[config.mk]
export PLATFORM = asap7
export DESIGN_NAME = div_ctrl_flat
export DESIGN_NICKNAME = d
export VERILOG_FILES = /design/src/rtl/div_ctrl_if.sv /design/src/rtl/div_ctrl.sv /design/src/flat_wrapper.sv
export SDC_FILE = /design/constraint.sdc
export NUM_CORES = 1
export LEC_CHECK = 0
export BUFFER_PORTS_ARGS = -buffer_cell BUFx2_ASAP7_75t_R
export CELL_PAD_IN_SITES_DETAIL_PLACEMENT = 1
export CELL_PAD_IN_SITES_GLOBAL_PLACEMENT = 1
export CORE_ASPECT_RATIO = 0.5
export CORE_UTILIZATION = 51
export CORNER = TC
export CTS_BUF_LIST = BUFx16f_ASAP7_75t_R
export DETAILED_ROUTE_END_ITERATION = 10
export GPL_ROUTABILITY_DRIVEN = 0
export PLACE_DENSITY = 0.88
export REMOVE_ABC_BUFFERS = 1
export SYNTH_ARGS = -nofsm -noshare
export SYNTH_HDL_FRONTEND = slang
export SYNTH_SLANG_ARGS = --single-unit
[constraint.sdc]
# times in ps, capacitances in fF
create_clock -name clk -period 1180 [get_ports clk]
set_input_delay 236 -clock clk [delete_from_list [all_inputs] [get_ports clk]]
set_output_delay 236 -clock clk [all_outputs]
set_load 1 [all_outputs]
[src/rtl/div_ctrl_if.sv]
// Operand, control and register-write signals between the EX stage and div_ctrl.
// master drives the EX-side inputs; slave is the divide controller.
interface div_ctrl_if;
   logic        start_i;
   logic [2:0]  op_i;
   logic [31:0] dividend_i;
   logic [31:0] divisor_i;
   logic [4:0]  rd_i;
   logic        flush_i;
   logic        ex_we_i;
   logic [4:0]  ex_waddr_i;
   logic [31:0] ex_wdata_i;
   logic        hold_o;
   logic        busy_o;
   logic        done_o;
   logic        reg_we_o;
   logic [4:0]  reg_waddr_o;
   logic [31:0] reg_wdata_o;

   modport master (
      output start_i, op_i, dividend_i, divisor_i, rd_i, flush_i,
             ex_we_i, ex_waddr_i, ex_wdata_i,
      input  hold_o, busy_o, done_o, reg_we_o, reg_waddr_o, reg_wdata_o
   );

   modport slave (
      input  start_i, op_i, dividend_i, divisor_i, rd_i, flush_i,
             ex_we_i, ex_waddr_i, ex_wdata_i,
      output hold_o, busy_o, done_o, reg_we_o, reg_waddr_o, reg_wdata_o
   );
endinterface

[src/rtl/div_ctrl.sv]
// RV32M DIV/DIVU/REM/REMU controller: 32-step restoring divider that stalls the
// pipeline and owns the register-file write port, merging its result with EX writes.
module div_ctrl (
   input logic       clk,
   input logic       rst,
   div_ctrl_if.slave bus
);
   typedef enum logic [1:0] {
      S_IDLE = 2'd0,
      S_CALC = 2'd1,
      S_END  = 2'd2
   } state_t;

   state_t      state_r;
   logic [4:0]  cnt_r;
   logic [32:0] rem_r;
   logic [31:0] quo_r;
   logic [31:0] a_r;
   logic [31:0] b_r;
   logic [4:0]  rd_r;
   logic        is_rem_r;
   logic        qneg_r;
   logic        rneg_r;
   logic        busy_r;

   logic        signed_s;
   logic        div0_s;
   logic        ovf_s;
   logic        special_s;
   logic        accept_s;
   logic        end_write_s;
   logic [31:0] abs_a_s;
   logic [31:0] abs_b_s;
   logic [32:0] trial_s;
   logic        ge_s;
   logic [32:0] diff_s;
   logic [31:0] result_s;

   // Decode the offered instruction and classify its operands.
   always_comb begin
      signed_s  = ~bus.op_i[0];
      div0_s    = (bus.divisor_i == 32'h0000_0000);
      ovf_s     = signed_s && (bus.dividend_i == 32'h8000_0000) &&
                  (bus.divisor_i == 32'hFFFF_FFFF);
      special_s = div0_s | ovf_s;
      accept_s  = (state_r == S_IDLE) && bus.start_i && bus.op_i[2] &&
                  !bus.flush_i && !rst;
      // |0x80000000| wraps back to itself and is then used as an unsigned magnitude
      if (signed_s && bus.dividend_i[31]) begin
         abs_a_s = 32'd0 - bus.dividend_i;
      end else begin
         abs_a_s = bus.dividend_i;
      end
      if (signed_s && bus.divisor_i[31]) begin
         abs_b_s = 32'd0 - bus.divisor_i;
      end else begin
         abs_b_s = bus.divisor_i;
      end
   end

   // One restoring step: shift the next dividend bit in and try the subtraction.
   always_comb begin
      trial_s = {rem_r[31:0], a_r[5'd31 - cnt_r]};
      ge_s    = (trial_s >= {1'b0, b_r});
      diff_s  = trial_s - {1'b0, b_r};
   end

   // Final sign correction of the selected quotient or remainder.
   always_comb begin
      if (is_rem_r) begin
         if (rneg_r) begin
            result_s = 32'd0 - rem_r[31:0];
         end else begin
            result_s = rem_r[31:0];
         end
      end else begin
         if (qneg_r) begin
            result_s = 32'd0 - quo_r;
         end else begin
            result_s = quo_r;
         end
      end
      end_write_s = (state_r == S_END) && !bus.flush_i && !rst;
   end

   // Divider FSM with operand capture and datapath registers.
   always_ff @(posedge clk) begin
      if (rst) begin
         state_r  <= S_IDLE;
         cnt_r    <= 5'd0;
         rem_r    <= 33'd0;
         quo_r    <= 32'd0;
         a_r      <= 32'd0;
         b_r      <= 32'd0;
         rd_r     <= 5'd0;
         is_rem_r <= 1'b0;
         qneg_r   <= 1'b0;
         rneg_r   <= 1'b0;
         busy_r   <= 1'b0;
      end else if (bus.flush_i) begin
         state_r <= S_IDLE;
         busy_r  <= 1'b0;
      end else begin
         case (state_r)
            S_IDLE: begin
               if (accept_s) begin
                  rd_r     <= bus.rd_i;
                  is_rem_r <= bus.op_i[1];
                  a_r      <= abs_a_s;
                  b_r      <= abs_b_s;
                  cnt_r    <= 5'd0;
                  busy_r   <= 1'b1;
                  if (special_s) begin
                     // Special cases preload the final answer with no sign fix-up
                     quo_r   <= div0_s ? 32'hFFFF_FFFF : 32'h8000_0000;
                     rem_r   <= div0_s ? {1'b0, bus.dividend_i} : 33'd0;
                     qneg_r  <= 1'b0;
                     rneg_r  <= 1'b0;
                     state_r <= S_END;
                  end else begin
                     quo_r   <= 32'd0;
                     rem_r   <= 33'd0;
                     qneg_r  <= signed_s & (bus.dividend_i[31] ^ bus.divisor_i[31]);
                     rneg_r  <= signed_s & bus.dividend_i[31];
                     state_r <= S_CALC;
                  end
               end else begin
                  busy_r <= 1'b0;
               end
            end
            S_CALC: begin
               rem_r <= ge_s ? diff_s : trial_s;
               quo_r <= {quo_r[30:0], ge_s};
               cnt_r <= cnt_r + 5'd1;
               if (cnt_r == 5'd31) begin
                  state_r <= S_END;
               end else begin
                  state_r <= S_CALC;
               end
            end
            S_END: begin
               state_r <= S_IDLE;
               busy_r  <= 1'b0;
            end
            default: begin
               state_r <= S_IDLE;
               busy_r  <= 1'b0;
            end
         endcase
      end
   end

   assign bus.hold_o      = accept_s || ((state_r == S_CALC) && !bus.flush_i && !rst);
   assign bus.busy_o      = busy_r;
   assign bus.done_o      = end_write_s;
   assign bus.reg_we_o    = rst ? 1'b0 : (end_write_s ? 1'b1 : bus.ex_we_i);
   assign bus.reg_waddr_o = rst ? 5'd0 : (end_write_s ? rd_r : bus.ex_waddr_i);
   assign bus.reg_wdata_o = rst ? 32'd0 : (end_write_s ? result_s : bus.ex_wdata_i);
endmodule
[src/flat_wrapper.sv]
// flat-port wrapper written by rule: the top's interface ports become plain ports
module div_ctrl_flat 
  (clk, rst, bus_start_i, bus_op_i, bus_dividend_i, bus_divisor_i, bus_rd_i, bus_flush_i, bus_ex_we_i, bus_ex_waddr_i, bus_ex_wdata_i, bus_hold_o, bus_busy_o, bus_done_o, bus_reg_we_o, bus_reg_waddr_o, bus_reg_wdata_o);
  div_ctrl_if bus_i ();
  input logic clk;
  input logic rst;
  input wire logic [$bits(bus_i.start_i)-1:0] bus_start_i;
  input wire logic [$bits(bus_i.op_i)-1:0] bus_op_i;
  input wire logic [$bits(bus_i.dividend_i)-1:0] bus_dividend_i;
  input wire logic [$bits(bus_i.divisor_i)-1:0] bus_divisor_i;
  input wire logic [$bits(bus_i.rd_i)-1:0] bus_rd_i;
  input wire logic [$bits(bus_i.flush_i)-1:0] bus_flush_i;
  input wire logic [$bits(bus_i.ex_we_i)-1:0] bus_ex_we_i;
  input wire logic [$bits(bus_i.ex_waddr_i)-1:0] bus_ex_waddr_i;
  input wire logic [$bits(bus_i.ex_wdata_i)-1:0] bus_ex_wdata_i;
  output wire logic [$bits(bus_i.hold_o)-1:0] bus_hold_o;
  output wire logic [$bits(bus_i.busy_o)-1:0] bus_busy_o;
  output wire logic [$bits(bus_i.done_o)-1:0] bus_done_o;
  output wire logic [$bits(bus_i.reg_we_o)-1:0] bus_reg_we_o;
  output wire logic [$bits(bus_i.reg_waddr_o)-1:0] bus_reg_waddr_o;
  output wire logic [$bits(bus_i.reg_wdata_o)-1:0] bus_reg_wdata_o;
  assign bus_i.start_i = bus_start_i;
  assign bus_i.op_i = bus_op_i;
  assign bus_i.dividend_i = bus_dividend_i;
  assign bus_i.divisor_i = bus_divisor_i;
  assign bus_i.rd_i = bus_rd_i;
  assign bus_i.flush_i = bus_flush_i;
  assign bus_i.ex_we_i = bus_ex_we_i;
  assign bus_i.ex_waddr_i = bus_ex_waddr_i;
  assign bus_i.ex_wdata_i = bus_ex_wdata_i;
  assign bus_hold_o = bus_i.hold_o;
  assign bus_busy_o = bus_i.busy_o;
  assign bus_done_o = bus_i.done_o;
  assign bus_reg_we_o = bus_i.reg_we_o;
  assign bus_reg_waddr_o = bus_i.reg_waddr_o;
  assign bus_reg_wdata_o = bus_i.reg_wdata_o;
  div_ctrl u_core (.clk(clk), .rst(rst), .bus(bus_i));
endmodule
==> flow_summary.toml, run 1 <==
[detailed_routing]
dr_wl_m3_um = 2320
via_per_inst = 8.82
post_drt_wl_per_cell_um = 2.92
drtIter0Drc = 356
first_pass_iters = 7
totalWireLength_um = 5040
wl_m2_um = 1960
vias = 15200
m4_length_um = 586
drc = 0
antenna_left = 0

[global_routing]
grt_max_degree = 113
grt_pass1_vias = 14200
grt_use_total_pct = 13.2
grt_first_pass_wirelength_um = 7620
grt_overflow_total = 0

[cts]
cts_inserted_buffers = 17
clkTransAtPathRegs_ps = 13
clk_latency_ps = 64
ctsHoldBuffers = 0
clock-sinks = 144
cts_tree = "done"
cts_resized = 0
clock_path_buffers = 2
clockRootBuffer = "BUFx16f"
cts_setup_buffers = 0
htreeDepth = 4

[power]
powerDensity_nw_per_um2 = 2460
total_leakage_power_nw = 196
ir_drop_v = 0.00156

[placed_design]
portBuffers = 154
hpwl_um = 3780
post-place-ws_ps = 321
dp_cells = 1695

[worst_hold_path]
hp-start = "u_core.a_r[23]"
hp-class = "reg -> reg"

[flow_run]
drv_cap = 0

[die]
start_util_pct = 52.2
fp.dieH_um = 15.5
dieWidth_um = 29.0
core-area_um2 = 357
ios = 155
dieArea_um2 = 451
fp-row-count = 49

[finish]
finalNonFillerCells = 1727
area_growth_pct = 7.79
nets = 1706
drive_above_1_share_pct = 46.3
num_antenna_cells = 0
fillers = 2577
final_util_pct = 56.2

[synthesis]
synth_ff_type = "DFFHQNx1"
synth_top_area_share_pct = 22.5
synthAdderAreaFrac_pct = 1.87
synthXorXnorAreaFrac_pct = 14.8
synth-compound-area-share_pct = 31.7
yosysUniqueCellTypes = 37
ys_ff_latch = 144
yosys_warnings = 1
yosysSeqAreaShare_pct = 22.5
postSynthAreaPerCell_um2 = 0.122
synth_most_common_cell = "AO21x1"
synth_comb_area_leader = "compound AO/OA/AOI/OAI gates"
synth_area_leaders = "DFFHQNx1, XNOR2x2, OA211x2, AO21x1, NAND2x1"
synth_area_um2 = 186
postSynth.asyncResetShare_pct = 0
yosys-top-cells-count = "AO21x1, DFFHQNx1, OA211x2"
synth_top_area_cell = "DFFHQNx1"
yosys.area_share.simple_pct = 22.5
syn_inst = 1530

[timing]
worst_slack_ps = 317
totalNegativeSetupSlack_ps = 0
tightest_slew_ps = 275
setup_viol = 0
max_slew_margin_pct = 14.0
whs_ps = 66.9
fin_crit_sh_pct = 73.2
finalClockSkew_ps = 8.59
maxSlewViolCount = 0
period_needed_ps = 863
max_freq_ghz = 1.16
hold_viol_final = 0
grt_setup_unrepaired = "no"

[worst_setup_path]
worstPathRequired_ps = 944
cp_max_fo = 6
r2r_slack_ps = 428
arrival_ps = 627
crit_start = "u_core.rem_r[3]"
cp-start-kind = "flip-flop"
path_cells = "AND5x1, AND4x1, AND3x1, AND2x2, AND4x1, AND3x1, AND5x1, AND3x1, AO21x1, XNOR2x2, AO21x1, AO21x1, BUFx2"
path_delay_family = "simple AND/OR/NAND/NOR gates"
crit_path_max_incr_delay_ps = 84
crit_path_end_kind = "output pin"
cp_num_buf_inv = 1
path_class = "reg -> out"
reg2reg_from = "u_core.cnt_r[0]"
slowest_stage = "DFFHQNx1"

[run_status]
status = "finished clean"
-- kinds of logic after synthesis --
family,count (synthesis)
simple gates,463
flops,144
buf+inv,199
fa+ha+maj,26
compound gates,526
xor+xnor,172
-- area by class of cell --
cell class / instances / area (um^2) / area share (%)
Clock buffer: 18 / 5.77 / 2.87
Sequential cell: 144 / 42.0 / 20.9
Multi-Input combinational cell: 1187 / 132 / 65.8
Clock inverter: 14 / 1.87 / 0.929
Tap cell: 123 / 3.59 / 1.79
Timing Repair Buffer: 164 / 12.2 / 6.05
Inverter: 77 / 3.40 / 1.69
-- cell usage in the layout, fill, tap and decap left out, drive strengths merged, types with 8 or more instances in the layout --
master	instances
AND2	86
AND3	91
AND4	30
AO21	175
AO221	18
AO32	9
AOI21	20
AOI211	40
BUF	182
DFFHQN	144
INV	88
MAJ	25
NAND2	108
NOR2	24
OA21	74
OA211	142
OAI21	27
OR2	37
OR3	58
OR4	10
OR5	8
XNOR2	127
XOR2	45
-- tightest hold or removal path, stage by stage (launching register included) --
cell      delay, ps
DFFHQNx1         51
AO21x1           20
AOI21x1           8
-- worst paths after layout --
check                        endpoint  cells past startpoint
setup / recovery  bus_reg_wdata_o[31]                     13
hold / removal         u_core.a_r[23]                      2
setup reg to reg     u_core.rem_r[18]                     19
hold reg to reg        u_core.a_r[23]                      2
-- metrics by stage --
| step | area, um^2 | total power, mW |
|---|---|---|
| 6_report | 201 | 0.495 |
| 5_1_grt | 201 | 0.506 |
| 4_1_cts | 201 | 0.494 |
| 3_5_place_dp | 193 | 0.313 |
| 3_3_place_gp | 193 | 0.310 |
| 2_1_floorplan | 177 | 0.285 |
-- layer usage --
layer  vias to the layer above  share of wire, %  global-route usage (%)
M5                           0               3.4                    3.14
M6                           0                 0                       0
M3                        1078                46                    25.0
M4                         165                12                    2.96
M2                        8371                39                    33.3
M1                        5614                 -                       -
M7                           -                 0                       0
-- registers in the layout, indices dropped and copies added, names as in the netlist --
register           flops
u_core.a_r            32
u_core.b_r            32
u_core.quo_r          32
u_core.rem_r          32
u_core.cnt_r           5
u_core.rd_r            5
u_core.state_r         2
u_core.bus.busy_o      1
u_core.is_rem_r        1
u_core.qneg_r          1
u_core.rneg_r          1
-- where the power goes --
part	internal (mW)	total (mW)	switching [mW]	leakage, nW
logic	0.0814	0.152	0.0702	154
registers	0.152	0.159	0.00702	31.8
clock network	0.110	0.184	0.0741	10.7
total	0.343	0.495	0.151	196
Power figures use the tool's default switching activity.
==> run 2, diff against run 1 <==
--- a/config.mk
+++ b/config.mk
@@ -9,12 +9,12 @@
 export CELL_PAD_IN_SITES_DETAIL_PLACEMENT = 1
 export CELL_PAD_IN_SITES_GLOBAL_PLACEMENT = 1
 export CORE_ASPECT_RATIO = 0.5
-export CORE_UTILIZATION = 51
+export CORE_UTILIZATION = 43
 export CORNER = TC
 export CTS_BUF_LIST = BUFx16f_ASAP7_75t_R
 export DETAILED_ROUTE_END_ITERATION = 10
 export GPL_ROUTABILITY_DRIVEN = 0
-export PLACE_DENSITY = 0.88
+export PLACE_DENSITY = 0.8
 export REMOVE_ABC_BUFFERS = 1
 export SYNTH_ARGS = -nofsm -noshare
 export SYNTH_HDL_FRONTEND = slang
==> constraint.sdc (replaced) <==
# times in ps, capacitances in fF
create_clock -name clk -period 710 [get_ports clk]
set_input_delay 142 -clock clk [delete_from_list [all_inputs] [get_ports clk]]
set_output_delay 142 -clock clk [all_outputs]
set_load 1 [all_outputs]
==> run 2 against run 1 <==
Cell count rose by 2.6%. Sequential share of layout area fell by 0.52 points. Sequential power is 65% higher. Critical endpoint unchanged. Total power increased by 73%.
==> flow_summary.toml, run 2 (synthesis results as in run 1) <==
[run_status]
status = "finished clean"

[finish]
nets = 1738
final_util_pct = 48.1
ff_latch_area_um2 = 42.0
fillers = 2814
fin_area_um2 = 206
multi_input_area_um2 = 133
layout_common_cells = "AO21x1, BUFx2, DFFHQNx1"
drive_above_1_share_pct = 47.9
area_growth_pct = 10.5
final_common_cell = "AO21x1"
num_antenna_cells = 0

[detailed_routing]
drtIter0Drc = 390
first_pass_iters = 6
wl_m2_um = 2070
vias = 15200
post_drt_wl_per_cell_um = 2.91
antenna_left = 0
dr_wl_m3_um = 2390
via_per_inst = 8.60
drc = 0
m4_length_um = 528
totalWireLength_um = 5160

[global_routing]
gr-max-usage-layer = "M2"
grt_use_total_pct = 11.5
grt_use_m2_pct = 27.8
grt_pass1_vias = 14200
grt_first_pass_wirelength_um = 7740
use_m3_pct = 22.3
grt_max_degree = 113
grt_overflow_total = 0
grt.m4_usage_pct = 3.33

[power]
finalPower_mw = 0.856
powerDensity_nw_per_um2 = 4160
pwr-share-comb_pct = 30.2
internal_power_mw = 0.595
p_clk_share_pct = 39.0
total_leakage_power_nw = 204
ir_drop_v = 0.00250
p_seq_share_pct = 30.8
switchingPower_mw = 0.260
switching_share_pct = 30.4

[timing]
hold_viol_final = 0
finalClockSkew_ps = 6.95
max_freq_ghz = 1.43
fin_crit_sh_pct = 98.4
tightest_slew_ps = 280
maxSlewViolCount = 0
setup_viol = 0
grt_setup_unrepaired = "no"
period_needed_ps = 699
max_slew_margin_pct = 12.5

[die]
core-area_um2 = 428
start_util_pct = 43.5
dieWidth_um = 31.4
fp.dieH_um = 16.7
fp-row-count = 54
ios = 155
dieArea_um2 = 526

[cts]
ctsHoldBuffers = 0
clock_path_buffers = 2
htreeDepth = 4
cts_inserted_buffers = 17
clock-sinks = 144
cts_tree = "done"
clk_latency_ps = 62
clockRootBuffer = "BUFx16f"
clkTransAtPathRegs_ps = 13

[worst_setup_path]
path_class = "reg -> out"
crit_path_max_incr_delay_ps = 57
crit_path_end_kind = "output pin"
path_cells = "AND5x2, AND4x2, AND3x2, AND2x2, AND4x2, AND3x4, AND5x2, AND3x2, AO21x1, XNOR2x2, AO21x1, AO21x1, BUFx2"
arrival_ps = 557
slowest_stage = "DFFHQNx1"
cp-start-kind = "flip-flop"
crit_top_cell = "AO21x1"
cp_max_fo = 5
worstPathRequired_ps = 568

[flow_run]
drv_cap = 0

[worst_hold_path]
hp-class = "reg -> reg"

[placed_design]
portBuffers = 154
placed_area_um2 = 196
hpwl_um = 3890
## run 2: path summary, 6_finish.rpt
path / from / slack [ps] / end / cells past startpoint
min reg2reg: u_core.a_r[30] / 67 / u_core.a_r[30] / 2
max: u_core.rem_r[3] / 11 / bus_reg_wdata_o[31] / 13
max reg2reg: u_core.cnt_r[0] / 37 / u_core.rem_r[18] / 20
min: u_core.a_r[30] / 67 / u_core.a_r[30] / 2
## run 2: final cells by class
cell class / instances / share of cell area (%)
clock buffers: 20 / 3.11
clock inverters: 12 / 1.14
inverters: 77 / 1.65
multi-input cells: 1187 / 64.5
flip-flops and latches: 144 / 20.4
well taps: 136 / 1.93
repair buffers: 196 / 7.29
## run 2: critical path: cells and delay by family (launching register included)
kind                      cells  cell delay (ps)
and+or+nand+nor               8              314
AOI/OAI and AO/OA             3               66
DFF                           1               57
xor gates and xnor gates      1               35
buffers and inverters         1               20
## run 2: what timing repair did
| item | in CTS | in global routing |
|---|---|---|
| endpoints found under the setup margin | 5 | 4 |
| resized for setup | 7 | 4 |
| setup buffers | 3 | 1 |
| hold endpoints to repair | 0 | 0 |
| pin swaps | 0 | 1 |
## run 2: metrics by stage
| stage | std cells | hold WS (ps) | setup WS [ps] | TNS, ps |
|---|---|---|---|---|
| 2_1_floorplan | 1408 | 62.6 | -188 | -10124 |
| 3_3_place_gp | 1736 | 65.9 | 14.3 | 0 |
| 3_5_place_dp | 1736 | 66.5 | 7.17 | 0 |
| 4_1_cts | 1771 | 67.2 | 3.01 | 0 |
| 5_1_grt | 1772 | 70.0 | 0.483 | 0 |
| 6_report | 1772 | 66.7 | 11.5 | 0 |
## run 2: layer usage
metal | vias to the layer above | share of wire [%]
M3 | 956 | 46
M4 | 170 | 10
M1 | 5678 | -
M7 | - | 0
M5 | 0 | 3.4
M6 | 0 | 0
M2 | 8432 | 40
## run 2: power groups by stage
stage | Clock (mW) | Combinational (mW) | Sequential (mW)
final | 0.334 | 0.259 | 0.263
after global routing | 0.341 | 0.268 | 0.264
after CTS | 0.334 | 0.256 | 0.263
after detailed placement | 0 | 0.253 | 0.270
after global placement | 0 | 0.249 | 0.269
after floorplan | 0 | 0.204 | 0.269
==> run 3, diff against run 2 <==
--- a/config.mk
+++ b/config.mk
@@ -9,6 +9,7 @@
 export CELL_PAD_IN_SITES_DETAIL_PLACEMENT = 1
 export CELL_PAD_IN_SITES_GLOBAL_PLACEMENT = 1
 export CORE_ASPECT_RATIO = 0.5
+export CORE_MARGIN = 2
 export CORE_UTILIZATION = 43
 export CORNER = TC
 export CTS_BUF_LIST = BUFx16f_ASAP7_75t_R
==> run 3 against run 2 <==
Core utilization is 0.56 points higher. Final area is 0.71% lower. Flip-flop and latch count unchanged. Fmax up 0.44%. Largest power group unchanged. Critical path type unchanged. Highest routed layer is now M6.
==> flow_summary.toml, run 3 (synthesis results as in run 1) <==
[worst_setup_path]
worstPathRequired_ps = 568
crit_top_cell = "AO21x1"
cp-start-kind = "flip-flop"
slowest_stage = "DFFHQNx1"
crit_path_end_kind = "output pin"
cp_max_fo = 5
path_cells = "AND5x2, AND4x2, AND3x2, AND2x2, AND4x2, AND3x4, AND5x2, AND3x2, AO21x1, XNOR2x2, AO21x1, AO21x1, BUFx2"
reg2regPathDepth = 20
path_class = "reg -> out"
arrival_ps = 553
crit_path_max_incr_delay_ps = 58

[die]
ios = 155
fp.dieH_um = 18.7
fp-row-count = 53
dieArea_um2 = 626
core-area_um2 = 420
start_util_pct = 44.3
dieWidth_um = 33.4

[cts]
clkTransAtPathRegs_ps = 12
cts_tree = "done"
clock-sinks = 144
clock_path_buffers = 2
clk_latency_ps = 62
htreeDepth = 4
cts_inserted_buffers = 17
clockRootBuffer = "BUFx16f"

[placed_design]
dp_cells = 1738
hpwl_um = 4080
portBuffers = 154

[finish]
finalNonFillerCells = 1771
layout_common_cells = "AO21x1, BUFx2, DFFHQNx1"
final_common_cell = "AO21x1"
num_antenna_cells = 0
drive_above_1_share_pct = 48.0
nets = 1742
area_growth_pct = 9.74

[detailed_routing]
first_pass_iters = 4
totalWireLength_um = 5320
drc = 0
vias = 15500
m4_length_um = 501
post_drt_wl_per_cell_um = 3.00
wl_m2_um = 2120
via_per_inst = 8.75
antenna_left = 0
drtIter0Drc = 401
dr_wl_m3_um = 2440

[timing]
fin_crit_sh_pct = 98.0
hold_viol_final = 0
grt_setup_unrepaired = "no"
period_needed_ps = 695
max_slew_margin_pct = 3.84
finalClockSkew_ps = 6.87
setup_viol = 0
max_freq_ghz = 1.44
maxSlewViolCount = 0
tightest_slew_ps = 308
whs_ps = 67.2

[run_status]
status = "finished clean"

[global_routing]
grt_use_m2_pct = 23.6
use_m3_pct = 19.2
gr-max-usage-layer = "M2"
grt_overflow_total = 0
grt_max_degree = 113
grt.m4_usage_pct = 2.56
grt_first_pass_wirelength_um = 7930
grt_use_total_pct = 9.96
grt_pass1_vias = 14100

[power]
p_clk_share_pct = 37.1
total_leakage_power_nw = 204
ir_drop_v = 0.00224
internal_power_mw = 0.582
pwr-share-comb_pct = 31.2
switchingPower_mw = 0.249
switching_share_pct = 30.0
p_seq_share_pct = 31.7
powerDensity_nw_per_um2 = 4070

[flow_run]
drv_cap = 0

[worst_hold_path]
hold_depth = 2
hp-class = "reg -> reg"
run 3: changes by cell type in the layout (fill, tap and decap cells not counted), moves of 2 or more:
cell and change:
INVx2 +3, INVx3 +2, BUFx3 +4, CKINVDCx6p67 -2, CKINVDCx5p33 -3
run 3: per-stage QoR:
stage | TNS, ps | area (um^2) | util [%] | power, mW | setup WS [ps]
4_1_cts | 0 | 204 | 48.6 | 0.829 | 2.16
5_1_grt | 0 | 205 | 48.7 | 0.850 | 0.140
2_1_floorplan | -10124 | 177 | - | 0.473 | -188
3_5_place_dp | 0 | 196 | 46.7 | 0.524 | 6.41
3_3_place_gp | 0 | 196 | 46.7 | 0.520 | 13.0
6_report | 0 | 205 | 48.7 | 0.832 | 14.5
run 3: path summary, 6_finish.rpt:
path	from	end	slack [ps]
hold / removal	u_core.a_r[23]	u_core.a_r[23]	67
setup / recovery	u_core.rem_r[3]	bus_reg_wdata_o[31]	15
hold reg to reg	u_core.a_r[23]	u_core.a_r[23]	67
setup reg to reg	u_core.cnt_r[0]	u_core.rem_r[18]	31
run 3: final cells by class:
cell class / instances / area [um^2]
multi-input combinational: 1187 / 133
clock buffer: 19 / 6.09
timing repair buffer: 200 / 15.4
clock inverter: 11 / 0.948
sequential: 144 / 42.0
fill: 2770 / 216
tap: 133 / 3.88
inverter: 77 / 3.40
run 3: critical path: cells and delay by family, from the launching register on:
family | cells | cell delay [ps]
AND/OR/NAND/NOR | 8 | 307
XOR/XNOR | 1 | 36
buffers and inverters | 1 | 21
flip-flops | 1 | 58
AO/OA/AOI/OAI | 3 | 66
run 3: metal layers:
metal / vias up / share of wire [%]
M1: 5684 / -
M2: 8701 / 40
M3: 927 / 46
M4: 180 / 9.4
M5: 2 / 4.8
M6: 0 / 0.038
M7: - / 0
run 3: power groups by stage:
stage | combinational (mW) | sequential, mW | clock (mW)
after floorplan | 0.204 | 0.269 | 0
after global placement | 0.251 | 0.269 | 0
after detailed placement | 0.254 | 0.270 | 0
after CTS | 0.257 | 0.264 | 0.309
after global routing | 0.269 | 0.264 | 0.317
final | 0.259 | 0.264 | 0.309
run 3: what timing repair did:
action                     in CTS  in global routing
cloned                          0                  0
hold buffers                    0                  0
setup endpoints to repair       5                  2
setup buffers                   2                  1
pin swaps                       0                  1
resized for setup               6                  5
